$ cat config.mk
export PLATFORM = asap7
export DESIGN_NAME = xnor_correlator
export DESIGN_NICKNAME = d
export VERILOG_FILES = /design/src/rtl/xnor_correlator.sv
export SDC_FILE = /design/constraint.sdc
export NUM_CORES = 1
export LEC_CHECK = 0
export BUFFER_PORTS_ARGS = -buffer_cell BUFx4_ASAP7_75t_R
export CORE_ASPECT_RATIO = 1.25
export CORE_MARGIN = 1.5
export CORE_UTILIZATION = 38
export CORNER = TC
export DETAILED_ROUTE_END_ITERATION = 6
export GPL_TIMING_DRIVEN = 0
export PLACE_DENSITY = 0.71
export SKIP_CTS_REPAIR_TIMING = 1
export SYNTH_ARGS = -nofsm -noshare
export SYNTH_HDL_FRONTEND = slang
export SYNTH_SLANG_ARGS = --single-unit
$ cat constraint.sdc
# times in ps, capacitances in fF
create_clock -name clk -period 1410 [get_ports clk]
set_input_delay 141 -clock clk [delete_from_list [all_inputs] [get_ports clk]]
set_output_delay 141 -clock clk [all_outputs]
set_load 0.5 [all_outputs]
$ cat src/rtl/xnor_correlator.sv
// Serial pattern correlator: shifts a bit stream into a WIDTH-bit window, scores it against
// a pattern by XNOR-popcount and flags/counts matches. Optional X/Z input check: XNOR_CORR_XCHECK_EN.
module xnor_correlator #(
  parameter  int WIDTH = 8,
  parameter  int CNTW  = 16,
  localparam int SW    = $clog2(WIDTH + 1)
) (
  input  logic            clk,
  input  logic            rst,
  input  logic            clr,
  input  logic            din_valid,
  input  logic            din,
  input  logic [WIDTH-1:0] pattern,
  input  logic [SW-1:0]   threshold,
  output logic            score_vld,
  output logic [SW-1:0]   score,
  output logic            match,
  output logic [CNTW-1:0] match_cnt,
  output logic            err_xz
);

  // Handshake: din is consumed on every rising edge where din_valid=1 and clr=0; there is
  // no backpressure. score_vld is a one-cycle strobe qualifying score and match.

  typedef enum logic {FILL = 1'b0, RUN = 1'b1} state_t;

  state_t           state_q, state_d;
  logic [WIDTH-1:0] win;
  logic [SW-1:0]    fill;
  logic             v1;
  logic             accept;
  logic             v1_d;
  logic [SW-1:0]    agree;
  logic             hit;

`ifdef XNOR_CORR_XCHECK_EN
  logic din_bad;

  // A sample carrying X/Z is dropped rather than shifted into the window.
  assign din_bad = din_valid && (din !== 1'b0) && (din !== 1'b1);
  assign accept  = din_valid && !din_bad;

  always_ff @(posedge clk or posedge rst) begin
    if (rst) begin
      err_xz <= 1'b0;
    end else if (clr) begin
      err_xz <= 1'b0;
    end else if (din_bad) begin
      err_xz <= 1'b1;
    end
  end
`else
  assign accept = din_valid;
  assign err_xz = 1'b0;
`endif

  function automatic logic [SW-1:0] popcount(input logic [WIDTH-1:0] v);
    logic [SW-1:0] c;
    c = '0;
    for (int i = 0; i < WIDTH; i++) begin
      c = c + SW'(v[i]);
    end
    return c;
  endfunction

  assign agree = popcount(~(win ^ pattern));
  assign hit   = (agree >= threshold);

  // A window is complete once the accepted sample brings fill to WIDTH.
  always_comb begin
    state_d = state_q;
    v1_d    = 1'b0;
    if (clr) begin
      state_d = FILL;
    end else begin
      case (state_q)
        FILL: begin
          if (accept && (fill == SW'(WIDTH - 1))) begin
            state_d = RUN;
            v1_d    = 1'b1;
          end
        end
        RUN: begin
          v1_d = accept;
        end
        default: state_d = FILL;
      endcase
    end
  end

  always_ff @(posedge clk or posedge rst) begin
    if (rst) begin
      state_q <= FILL;
    end else begin
      state_q <= state_d;
    end
  end

  always_ff @(posedge clk or posedge rst) begin
    if (rst) begin
      win  <= '0;
      fill <= '0;
      v1   <= 1'b0;
    end else if (clr) begin
      win  <= '0;
      fill <= '0;
      v1   <= 1'b0;
    end else begin
      v1 <= v1_d;
      if (accept) begin
        win <= {win[WIDTH-2:0], din};
        if (fill != SW'(WIDTH)) begin
          fill <= fill + SW'(1);
        end
      end
    end
  end

  // Stage 2: pattern and threshold are used as presented in the cycle v1 is high.
  always_ff @(posedge clk or posedge rst) begin
    if (rst) begin
      score_vld <= 1'b0;
      score     <= '0;
      match     <= 1'b0;
      match_cnt <= '0;
    end else if (clr) begin
      score_vld <= 1'b0;
      score     <= '0;
      match     <= 1'b0;
      match_cnt <= '0;
    end else begin
      score_vld <= v1;
      if (v1) begin
        score <= agree;
        match <= hit;
        if (hit && (match_cnt != '1)) begin
          match_cnt <= match_cnt + CNTW'(1);
        end
      end
    end
  end

endmodule

Word level (Yosys, flattened, before mapping)
Cells that the tools add are included.
{ "classes": {"addsub": 9, "n_lt_le_gt_ge": 1, "eq_ne": 3, "mux": 18, "n_bitwise": 3, "n_reduce_logical": 8} }
{ "op_table": {"columns": ["operator", "n"], "rows": [
  ["two-way mux 16 bit", 3],
  ["two-way mux 4 bit", 5],
  ["adder 16 x 1 -> 16 bit (second input constant)", 1],
  ["adder 4 x 1 -> 4 bit", 4],
  ["two-way mux 8 bit", 2],
  ["inequality test 16 bit (second input constant)", 1],
  ["inverter 8 bit", 1],
  ["nonzero test 2 bit", 4],
  ["bitwise XOR 8 bit", 1],
  ["two-way mux 1 bit", 7],
  ["adder 3 x 1 -> 4 bit", 1],
  ["adder 4 x 1 -> 4 bit (second input constant)", 1],
  ["equality test 4 x 3 -> 1 bit (second input constant)", 1],
  [">= comparator 4 bit", 1],
  ["inequality test 4 bit (second input constant)", 1],
  ["AND reduction 2 bit", 2],
  ["adder 2 x 1 -> 3 bit", 1],
  ["adder 1 x 1 -> 2 bit", 1],
  ["logical AND 1 bit", 2],
  ["one-hot mux 1 bit (2 select lines)", 1],
  ["inverter 1 bit", 1]
]} }
{ "word_totals": {"regBits": 36, "inputBits": 17, "out_inout_bits": 23, "wordCells": 50} }

Depth between registers and ports, before layout
Gate-level depths: netlist of the first run.
{ "depth": {"word_depth": 14, "ltp_mapped": 14, "depth_no_buf": 13} }

Worst setup path before layout of the first run
Ideal clock, no wire load.
{ "synth_timing": {"path_type": "in2reg", "startpoint": "in pattern[1]", "endpoint": "reg match_cnt[10]", "setup_ps": 28.5, "t_arrival_ps": 675.0, "t_required_ps": 1381.5, "slack_ps": 706.4, "path_stages": 14, "path_buffers": 1, "path_cell_list": "XOR2x2 FAx1 INVx1 FAx1 INVx1 FAx1 FAx1 INVx1 OR4x1 AO32x1 AO22x1 BUFx2 AND3x1 NOR3x1"} }
{ "synth_via": {"elab_chain_len": 13} }
{ "synth_lines": {"columns": ["element", "line_no", "text"], "rows": [
  ["start: declaration", "13", "input logic [WIDTH-1:0] pattern,"],
  ["bitwise XOR 8 bit", "66", "assign agree = popcount(~(win ^ pattern));"],
  ["inverter 8 bit", "66", null],
  ["adder 1 x 1 -> 2 bit", "61", "c = c + SW'(v[i]);"],
  ["adder 2 x 1 -> 3 bit", "61", null],
  ["adder 3 x 1 -> 4 bit", "61", null],
  ["adder 4 x 1 -> 4 bit (4 in a row)", "61", null],
  [">= comparator 4 bit", "67", "assign hit = (agree >= threshold);"],
  ["logical AND 1 bit", "136", "if (hit && (match_cnt != '1)) begin"],
  ["nonzero test 2 bit (no source line)", null, null],
  ["AND reduction 2 bit (no source line)", null, null],
  ["end signal: assignment", "137", "match_cnt <= match_cnt + CNTW'(1);"],
  ["end: declaration", "18", "output logic [CNTW-1:0] match_cnt,"]
]} }
No other way between the ends.
A chain may end at the register's enable or synchronous reset.

Final worst setup path of the first run
{ "layout_timing": {"startpoint": "in pattern[1]", "endpoint": "reg match_cnt[1]"} }
The elaborated chain is that of the path after synthesis.

==> run_results.csv, run 1 <==
group,metric,value,unit
run_status,status,"complete, no violations",
clock_tree,cts_tree,"built",
yosys,synth-adder-area-share,3.103,%
global_route,grt_pass1_wl,1.118,mm
sta,final.setup.worst_slack,699.4,ps
clock_tree,clkLatencyLatePin,53,ps
floorplan,dieHeight,13.70,um
drt,routed_wirelength,681,um
yosys,synth.area.top_cells,"DFFASRHQNx1, AO31x2, INVx1",
yosys,seq_area_frac_synth,39.25,%
critical_path,crit_type,"primary input to flip-flop",
critical_path,crit_chain,"BUFx4 -> XOR2x2 -> FAx1 -> INVx1 -> FAx1 -> INVx1 -> FAx1 -> FAx1 -> INVx1 -> OR4x1 -> AO32x1 -> AO21x1 -> BUFx2 -> AND5x1 -> AO21x2",
yosys,synth_compound_area_share,20.84,%
critical_path,cp_num_cells,15,
power,power_switching_share,45.38,%
yosys,netlist_instances,245,
floorplan,fp.dieArea,158.3,um^2
drt,wl_m3,362,um
critical_path,crit_arrival,746,ps
sta,rsz0062_at_grt,"no",
sta,worst_clock_skew,4.787,ps
critical_path,max_stage_delay,114,ps
drt,detail-route-antenna-nets,0,
sta,relSlewSlack,56.86,%
final_layout,nets,348,
clock_tree,clock_sinks,36,
drt,drt-m2-wl,237,um
drt,drt-initial-drc-count,64,
clock_tree,htreeDepth,2,
yosys,synthDistinctLibCells,35,
power,sequentialPowerShare,26.0,%
power,p_switching,32.22,uW
yosys,synthArstFlopShare,100.0,%
global_route,grt_use_total,5.254,%
critical_path,critPathTopFamily,"adder cells",
floorplan,start_util,38.70,%
final_layout,drive_gt1_share,35.98,%
min_path,hold_path.class,"flip-flop to flip-flop",
floorplan,rows,39,
clock_tree,clk_path_buf_depth,2,
yosys,synth_xor_xnor_area_share,5.073,%
floorplan,fp.dieW,11.56,um
global_route,grt_max_degree,37,
power,combPwrFrac,49.9,%
sta,worst_pin_slew,138.1,ps
sta,final_hold_viol_count,0,
yosys,yosysTopAreaCellShare,39.25,%
yosys,ys_warn_count,1,
critical_path,crit_path_start_kind,"primary input",
min_path,hold_depth,1,
drt,drc,0,
critical_path,reg2regPathDepth,14,
drt,vias,2497,
power,p_leak,31.93,nW
floorplan,core-area,89.84,um^2
clock_tree,cts-root-buf,"BUFx2",
final_layout,antennaDiodeCount,0,
global_route,overflow,0,
critical_path,crit_path_top_delay_cell,"FAx1",
sta,setup_tns,0,ps
critical_path,cpMostUsedCell,"FAx1",
sta,post-route-period-util,50.39,%
yosys,synth_comb_area_leader,"simple AND/OR/NAND/NOR gates",
run,maxCapViolCount,0,
final_layout,area_growth,25.24,%
sta,finalCriticalPeriod,710.6,ps
clock_tree,clk_pin_slew,31,ps
drt,routed-wl-m4,52,um
place,port_buffers,38,
power,max-vdd-ir-drop,0.0004709,V
sta,final_max_slew_viol_count,0,
critical_path,cp-end-kind,"flip-flop",
drt,viasPerCell,6.150,
critical_path,cp_num_buf_inv,5,
yosys,synth.most_common_cell,"INVx1",
yosys,synth_ff_type,"DFFASRHQNx1",
power,clockPowerShare,24.1,%
final_layout,nFillCells,464,
place,post-place-ws,641.0,ps
power,power_density,1630,nW/um^2
critical_path,crit_fanout,7,
yosys,yosys.area_share.simple,23.65,%
place,gp_congestion,0.5246,
power,p_int,38.75,uW
global_route,grt_pass1_vias,2439,
drt,firstDrtPassIters,2,
yosys,ys_ff_latch,36,
yosys,syn_avg_cell_area,0.1419,um^2
sta,max_clock_freq,1407,MHz
sta,setup_viol,0,
yosys,yosys-top-cells-count,"INVx1, DFFASRHQNx1, AND3x1",
yosys,syn_area,34.77,um^2
floorplan,io_pins,40,
yosys,synth_top_area_cell,"DFFASRHQNx1",
place,dpl.hpwl,522,um
drt,routedWlPerCell,1.677,um
clock_tree,cts_inserted_buffers,5,
critical_path,required,1446,ps
-- flip-flops by register name, summed over array words and instances, names as in the netlist --
register,flops
state_q,1
fill,4
match,1
v1,1
score,4
score_vld,1
match_cnt,16
win,8
-- cells in the final DEF (no fill, tap or decap), types with 2 or more instances in the layout --
cell type,Yosys,final
TIEHIx1,1,36
OA31x2,3,3
FAx1,4,4
XNOR2x2,2,2
OAI21x1,4,4
OR3x1,16,16
AND2x2,3,3
MAJx2,2,2
BUFx10,0,2
INVx1,39,39
OA21x2,4,4
BUFx4,0,38
OR2x2,8,8
AND3x1,18,18
OR5x1,2,2
AOI21x1,5,5
OA211x2,13,13
DFFASRHQNx1,36,36
NOR2x1,13,13
AOI211x1,2,2
OR4x1,11,11
NAND2x1,10,10
XOR2x2,9,9
AO31x2,10,10
NOR3x1,3,3
AO21x1,5,5
BUFx2,12,19
-- worst paths after layout --
path	startpoint	endpoint	slack (ps)
worst min-delay path	state_q	state_q	61
min in group asynchronous	rst	win[6]	104
worst min register to register	state_q	state_q	61
worst max register to register	win[0]	match_cnt[1]	728
worst max-delay path	pattern[1]	match_cnt[1]	699
max in group asynchronous	rst	score[1]	1209
-- layer usage --
metal,global-route usage [%],vias to the layer above,share of wire [%]
M3,11.56,127,53
M1,-,956,-
M2,10.08,1382,35
M4,1.650,32,7.6
M7,0,-,0
M6,0,0,0
M5,2.169,0,4.1
-- stage by stage --
stage / total power [mW] / std cells / hold WS, ps / instance area [um^2] / util (%)
floorplan: 0.04934 / 280 / 58.62 / 36.30 / -
global route: 0.07424 / 406 / 63.02 / 43.55 / 48.47
detailed placement: 0.05423 / 396 / 61.85 / 42.46 / 47.26
CTS: 0.07095 / 404 / 60.46 / 43.14 / 48.02
finish: 0.07100 / 406 / 60.84 / 43.55 / 48.47
global placement: 0.05386 / 396 / 60.25 / 42.46 / 47.26
-- logic make-up (layout without fill, tap and decap cells) --
kind of cell / after synthesis / in the layout
adders and majority gates: 6 / 6
buffers and inverters: 52 / 100
xor gates and xnor gates: 11 / 11
DFF: 36 / 36
other: 2 / 37
and+or+nand+nor: 88 / 88
AOI/OAI and AO/OA: 50 / 50
-- power groups by stage --
stage          clock (mW)  sequential [mW]  combinational (mW)
6_report           0.0171           0.0184              0.0354
5_1_grt            0.0184           0.0185              0.0373
4_1_cts            0.0173           0.0184              0.0352
3_5_place_dp            0           0.0191              0.0352
3_3_place_gp            0           0.0191              0.0348
2_1_floorplan           0           0.0190              0.0304
-- area by class of cell --
type	count	area [um^2]	share of cell area, %
clock buffers	8	0.6853	1.573
inverters	39	1.706	3.917
flip-flops and latches	36	13.65	31.34
well taps	78	2.274	5.223
multi-input cells	155	18.31	42.05
plain buffers	13	1.021	2.343
repair buffers	40	4.287	9.843
tie cells	37	1.618	3.716
No activity file was read; power rests on OpenSTA's default activity.
==> run 2, diff against run 1 <==
--- a/config.mk
+++ b/config.mk
@@ -5,6 +5,7 @@
 export SDC_FILE = /design/constraint.sdc
 export NUM_CORES = 1
 export LEC_CHECK = 0
+export ABC_AREA = 1
 export BUFFER_PORTS_ARGS = -buffer_cell BUFx4_ASAP7_75t_R
 export CORE_ASPECT_RATIO = 1.25
 export CORE_MARGIN = 1.5
@@ -12,7 +13,7 @@
 export CORNER = TC
 export DETAILED_ROUTE_END_ITERATION = 6
 export GPL_TIMING_DRIVEN = 0
-export PLACE_DENSITY = 0.71
+export PLACE_DENSITY = 0.73
 export SKIP_CTS_REPAIR_TIMING = 1
 export SYNTH_ARGS = -nofsm -noshare
 export SYNTH_HDL_FRONTEND = slang
==> constraint.sdc (replaced) <==
# times in ps, capacitances in fF
create_clock -name clk -period 653 [get_ports clk]
set_input_delay 65.3 -clock clk [delete_from_list [all_inputs] [get_ports clk]]
set_output_delay 65.3 -clock clk [all_outputs]
set_load 0.5 [all_outputs]
==> run_results.csv, run 2 <==
group,metric,value,unit
yosys,synth_xor_xnor_area_share,6.210,%
yosys,synth.area.top_cells,"DFFASRHQNx1, OAI21x1, INVx1",
drt,drt-initial-drc-count,62,
drt,vias,2324,
yosys,netlist_instances,253,
sta,relSlewSlack,77.58,%
critical_path,crit_fanout,10,
final_layout,antennaDiodeCount,0,
final_layout,final_cell_area,46.15,um^2
sta,max_clock_freq,1584,MHz
yosys,yosys.area_share.simple,27.07,%
sta,hold_ws,16.97,ps
floorplan,start_util,38.77,%
critical_path,reg2reg_to,"match_cnt[10]",
final_layout,top_register,"match_cnt",
sta,final_hold_viol_count,0,
clock_tree,cts_tree,"built",
yosys,synthDistinctLibCells,34,
clock_tree,htreeDepth,2,
global_route,overflow,0,
floorplan,fp.dieArea,164.6,um^2
drt,routed_wirelength,611,um
drt,viasPerCell,5.533,
global_route,grt_pass1_vias,2288,
sta,worst_clock_skew,3.855,ps
sta,final_max_slew_viol_count,0,
clock_tree,cts_inserted_buffers,5,
final_layout,final_cell_mix,"INVx1, BUFx4, DFFASRHQNx1, TIEHIx1, NOR2x1",
yosys,syn_avg_cell_area,0.1448,um^2
power,power_density,3125,nW/um^2
critical_path,crit_start,"win[0]",
drt,drc,0,
floorplan,core-area,94.48,um^2
floorplan,fp.dieW,11.78,um
clock_tree,clk_path_buf_depth,2,
critical_path,reg2regPathDepth,18,
critical_path,crit_path_top_delay_cell,"DFFASRHQNx1",
place,gp_congestion,0.5405,
final_layout,reg_top3,"match_cnt: 16 flops, win: 8 flops",
drt,detail-route-antenna-nets,0,
sta,setup_viol,0,
place,port_buffers,37,
drt,firstDrtPassIters,2,
final_layout,area_growth,26.00,%
final_layout,post-route-util,48.84,%
sta,worst_pin_slew,71.75,ps
critical_path,crit_path_start_kind,"flip-flop",
yosys,synth-adder-area-share,2.229,%
global_route,grt_use_total,4.856,%
yosys,synthArstFlopShare,100.0,%
place,post-place-ws,-21.46,ps
yosys,ys_ff_latch,36,
critical_path,cpMostUsedCell,"FAx1",
yosys,synth_top_area_cell,"DFFASRHQNx1",
critical_path,required,692,ps
clock_tree,clk_pin_slew,24,ps
final_layout,layout_commonest_cell,"INVx1",
clock_tree,clkLatencyLatePin,57,ps
critical_path,max_stage_delay,66,ps
place,dpl.hpwl,481.8,um
yosys,synth.most_common_cell,"INVx1",
critical_path,crit_type,"flip-flop to flip-flop",
yosys,yosys-top-cells-count,"INVx1, DFFASRHQNx1, NOR2x1",
power,p_leak,33.68,nW
yosys,seq_area_frac_synth,37.26,%
yosys,syn_area,36.63,um^2
power,max-vdd-ir-drop,0.001167,V
critical_path,crit_chain,"XOR2x2 -> FAx1 -> INVx1 -> FAx1 -> INVx1 -> FAx1 -> FAx1 -> BUFx3 -> INVx1 -> OR3x1 -> AOI21x1 -> OAI21x1 -> OAI21x1 -> NAND2x2 -> AOI21x1 -> BUFx12f -> NOR3x2 -> NOR2x2",
critical_path,crit_arrival,671,ps
clock_tree,clock_sinks,36,
yosys,synth_comb_area_leader,"simple AND/OR/NAND/NOR gates",
final_layout,nets,360,
min_path,hold_path.class,"primary input to async pin",
critical_path,rrSetupSlack,22,ps
yosys,synth_ff_type,"DFFASRHQNx1",
floorplan,io_pins,40,
sta,finalCriticalPeriod,631.4,ps
yosys,ys_warn_count,1,
yosys,yosysTopAreaCellShare,37.26,%
power,power,144.2,uW
yosys,synth_compound_area_share,18.03,%
floorplan,dieHeight,13.98,um
drt,routedWlPerCell,1.455,um
run,maxCapViolCount,0,
floorplan,rows,40,
final_layout,drive_gt1_share,32.35,%
final_layout,largest_reg_flops,16,
sta,post-route-period-util,96.69,%
critical_path,rr_startpoint,"win[0]",
sta,final.setup.worst_slack,21.64,ps
run_status,status,"complete, no violations",
critical_path,cp-end-kind,"flip-flop",
clock_tree,cts-root-buf,"BUFx4",
global_route,grt_max_degree,37,
global_route,grt_pass1_wl,1.044,mm
place,place_area,44.26,um^2
-- run 2: changes by cell type in the layout (fill, tap and decap cells not counted), sizes merged, moves of 10 or more --
cell | previous run | this run
OAI21 | 4 | 18
OA211 | 13 | 0
OR3 | 16 | 2
AND3 | 19 | 7
INV | 39 | 55
NOR2 | 13 | 30
AOI21 | 5 | 15
AO31 | 10 | 0
AO22 | 1 | 12
OR4 | 12 | 0
-- run 2: layer usage --
metal | global-route usage [%] | wire length, um
M2 | 10.00 | 220
M3 | 9.991 | 319
M4 | 1.325 | 37
M5 | 2.381 | 33
M6 | 0 | 0
M7 | 0 | 0
-- run 2: final cells by class --
type	instances	area (um^2)
fillers	486	48.33
well taps	80	2.333
clock buffers	7	0.9185
flip-flops and latches	36	13.65
tie cells	37	1.618
clock inverters	1	0.1021
plain buffers	7	0.8165
inverters	54	2.479
repair buffers	44	4.622
multi-input cells	154	19.61
-- run 2: stage by stage --
stage          std cells  TNS, ps
6_report             420        0
5_1_grt              420   -4.025
4_1_cts              413        0
3_5_place_dp         405   -203.6
3_3_place_gp         405   -151.4
2_1_floorplan        288        0
-- run 2: power breakdown --
part	switching, mW	total (mW)	internal (mW)	leakage, nW
Sequential	0.00219	0.0422	0.0400	5.25
Clock	0.0236	0.0511	0.0276	1.34
Combinational	0.0284	0.0508	0.0224	27.1
-- run 2: worst max-delay path by stage --
stage / endpoint / slack (ps) / cells after the start
floorplan: match_cnt[2] / 39 / 17
global placement: match_cnt[2] / -16 / 18
detailed placement: match_cnt[2] / -21 / 18
CTS: match_cnt[12] / 2 / 17
global route: match_cnt[11] / -1 / 19
finish: match_cnt[10] / 22 / 18
-- run 2: logic make-up (layout without fill, tap and decap cells) --
group | after synthesis | count (layout)
AOI/OAI and AO/OA | 58 | 58
xor gates and xnor gates | 14 | 14
adders and majority gates | 4 | 4
buffers and inverters | 61 | 113
DFF | 36 | 36
other | 2 | 37
and+or+nand+nor | 78 | 78
-- run 2: critical path, delay by kind of cell (launching register included) --
kind            cells  cell delay, ps
xor+xnor            1              36
buf+inv             5             113
fa+ha+maj           4             220
flops               1              66
simple gates        4              83
compound gates      4              90
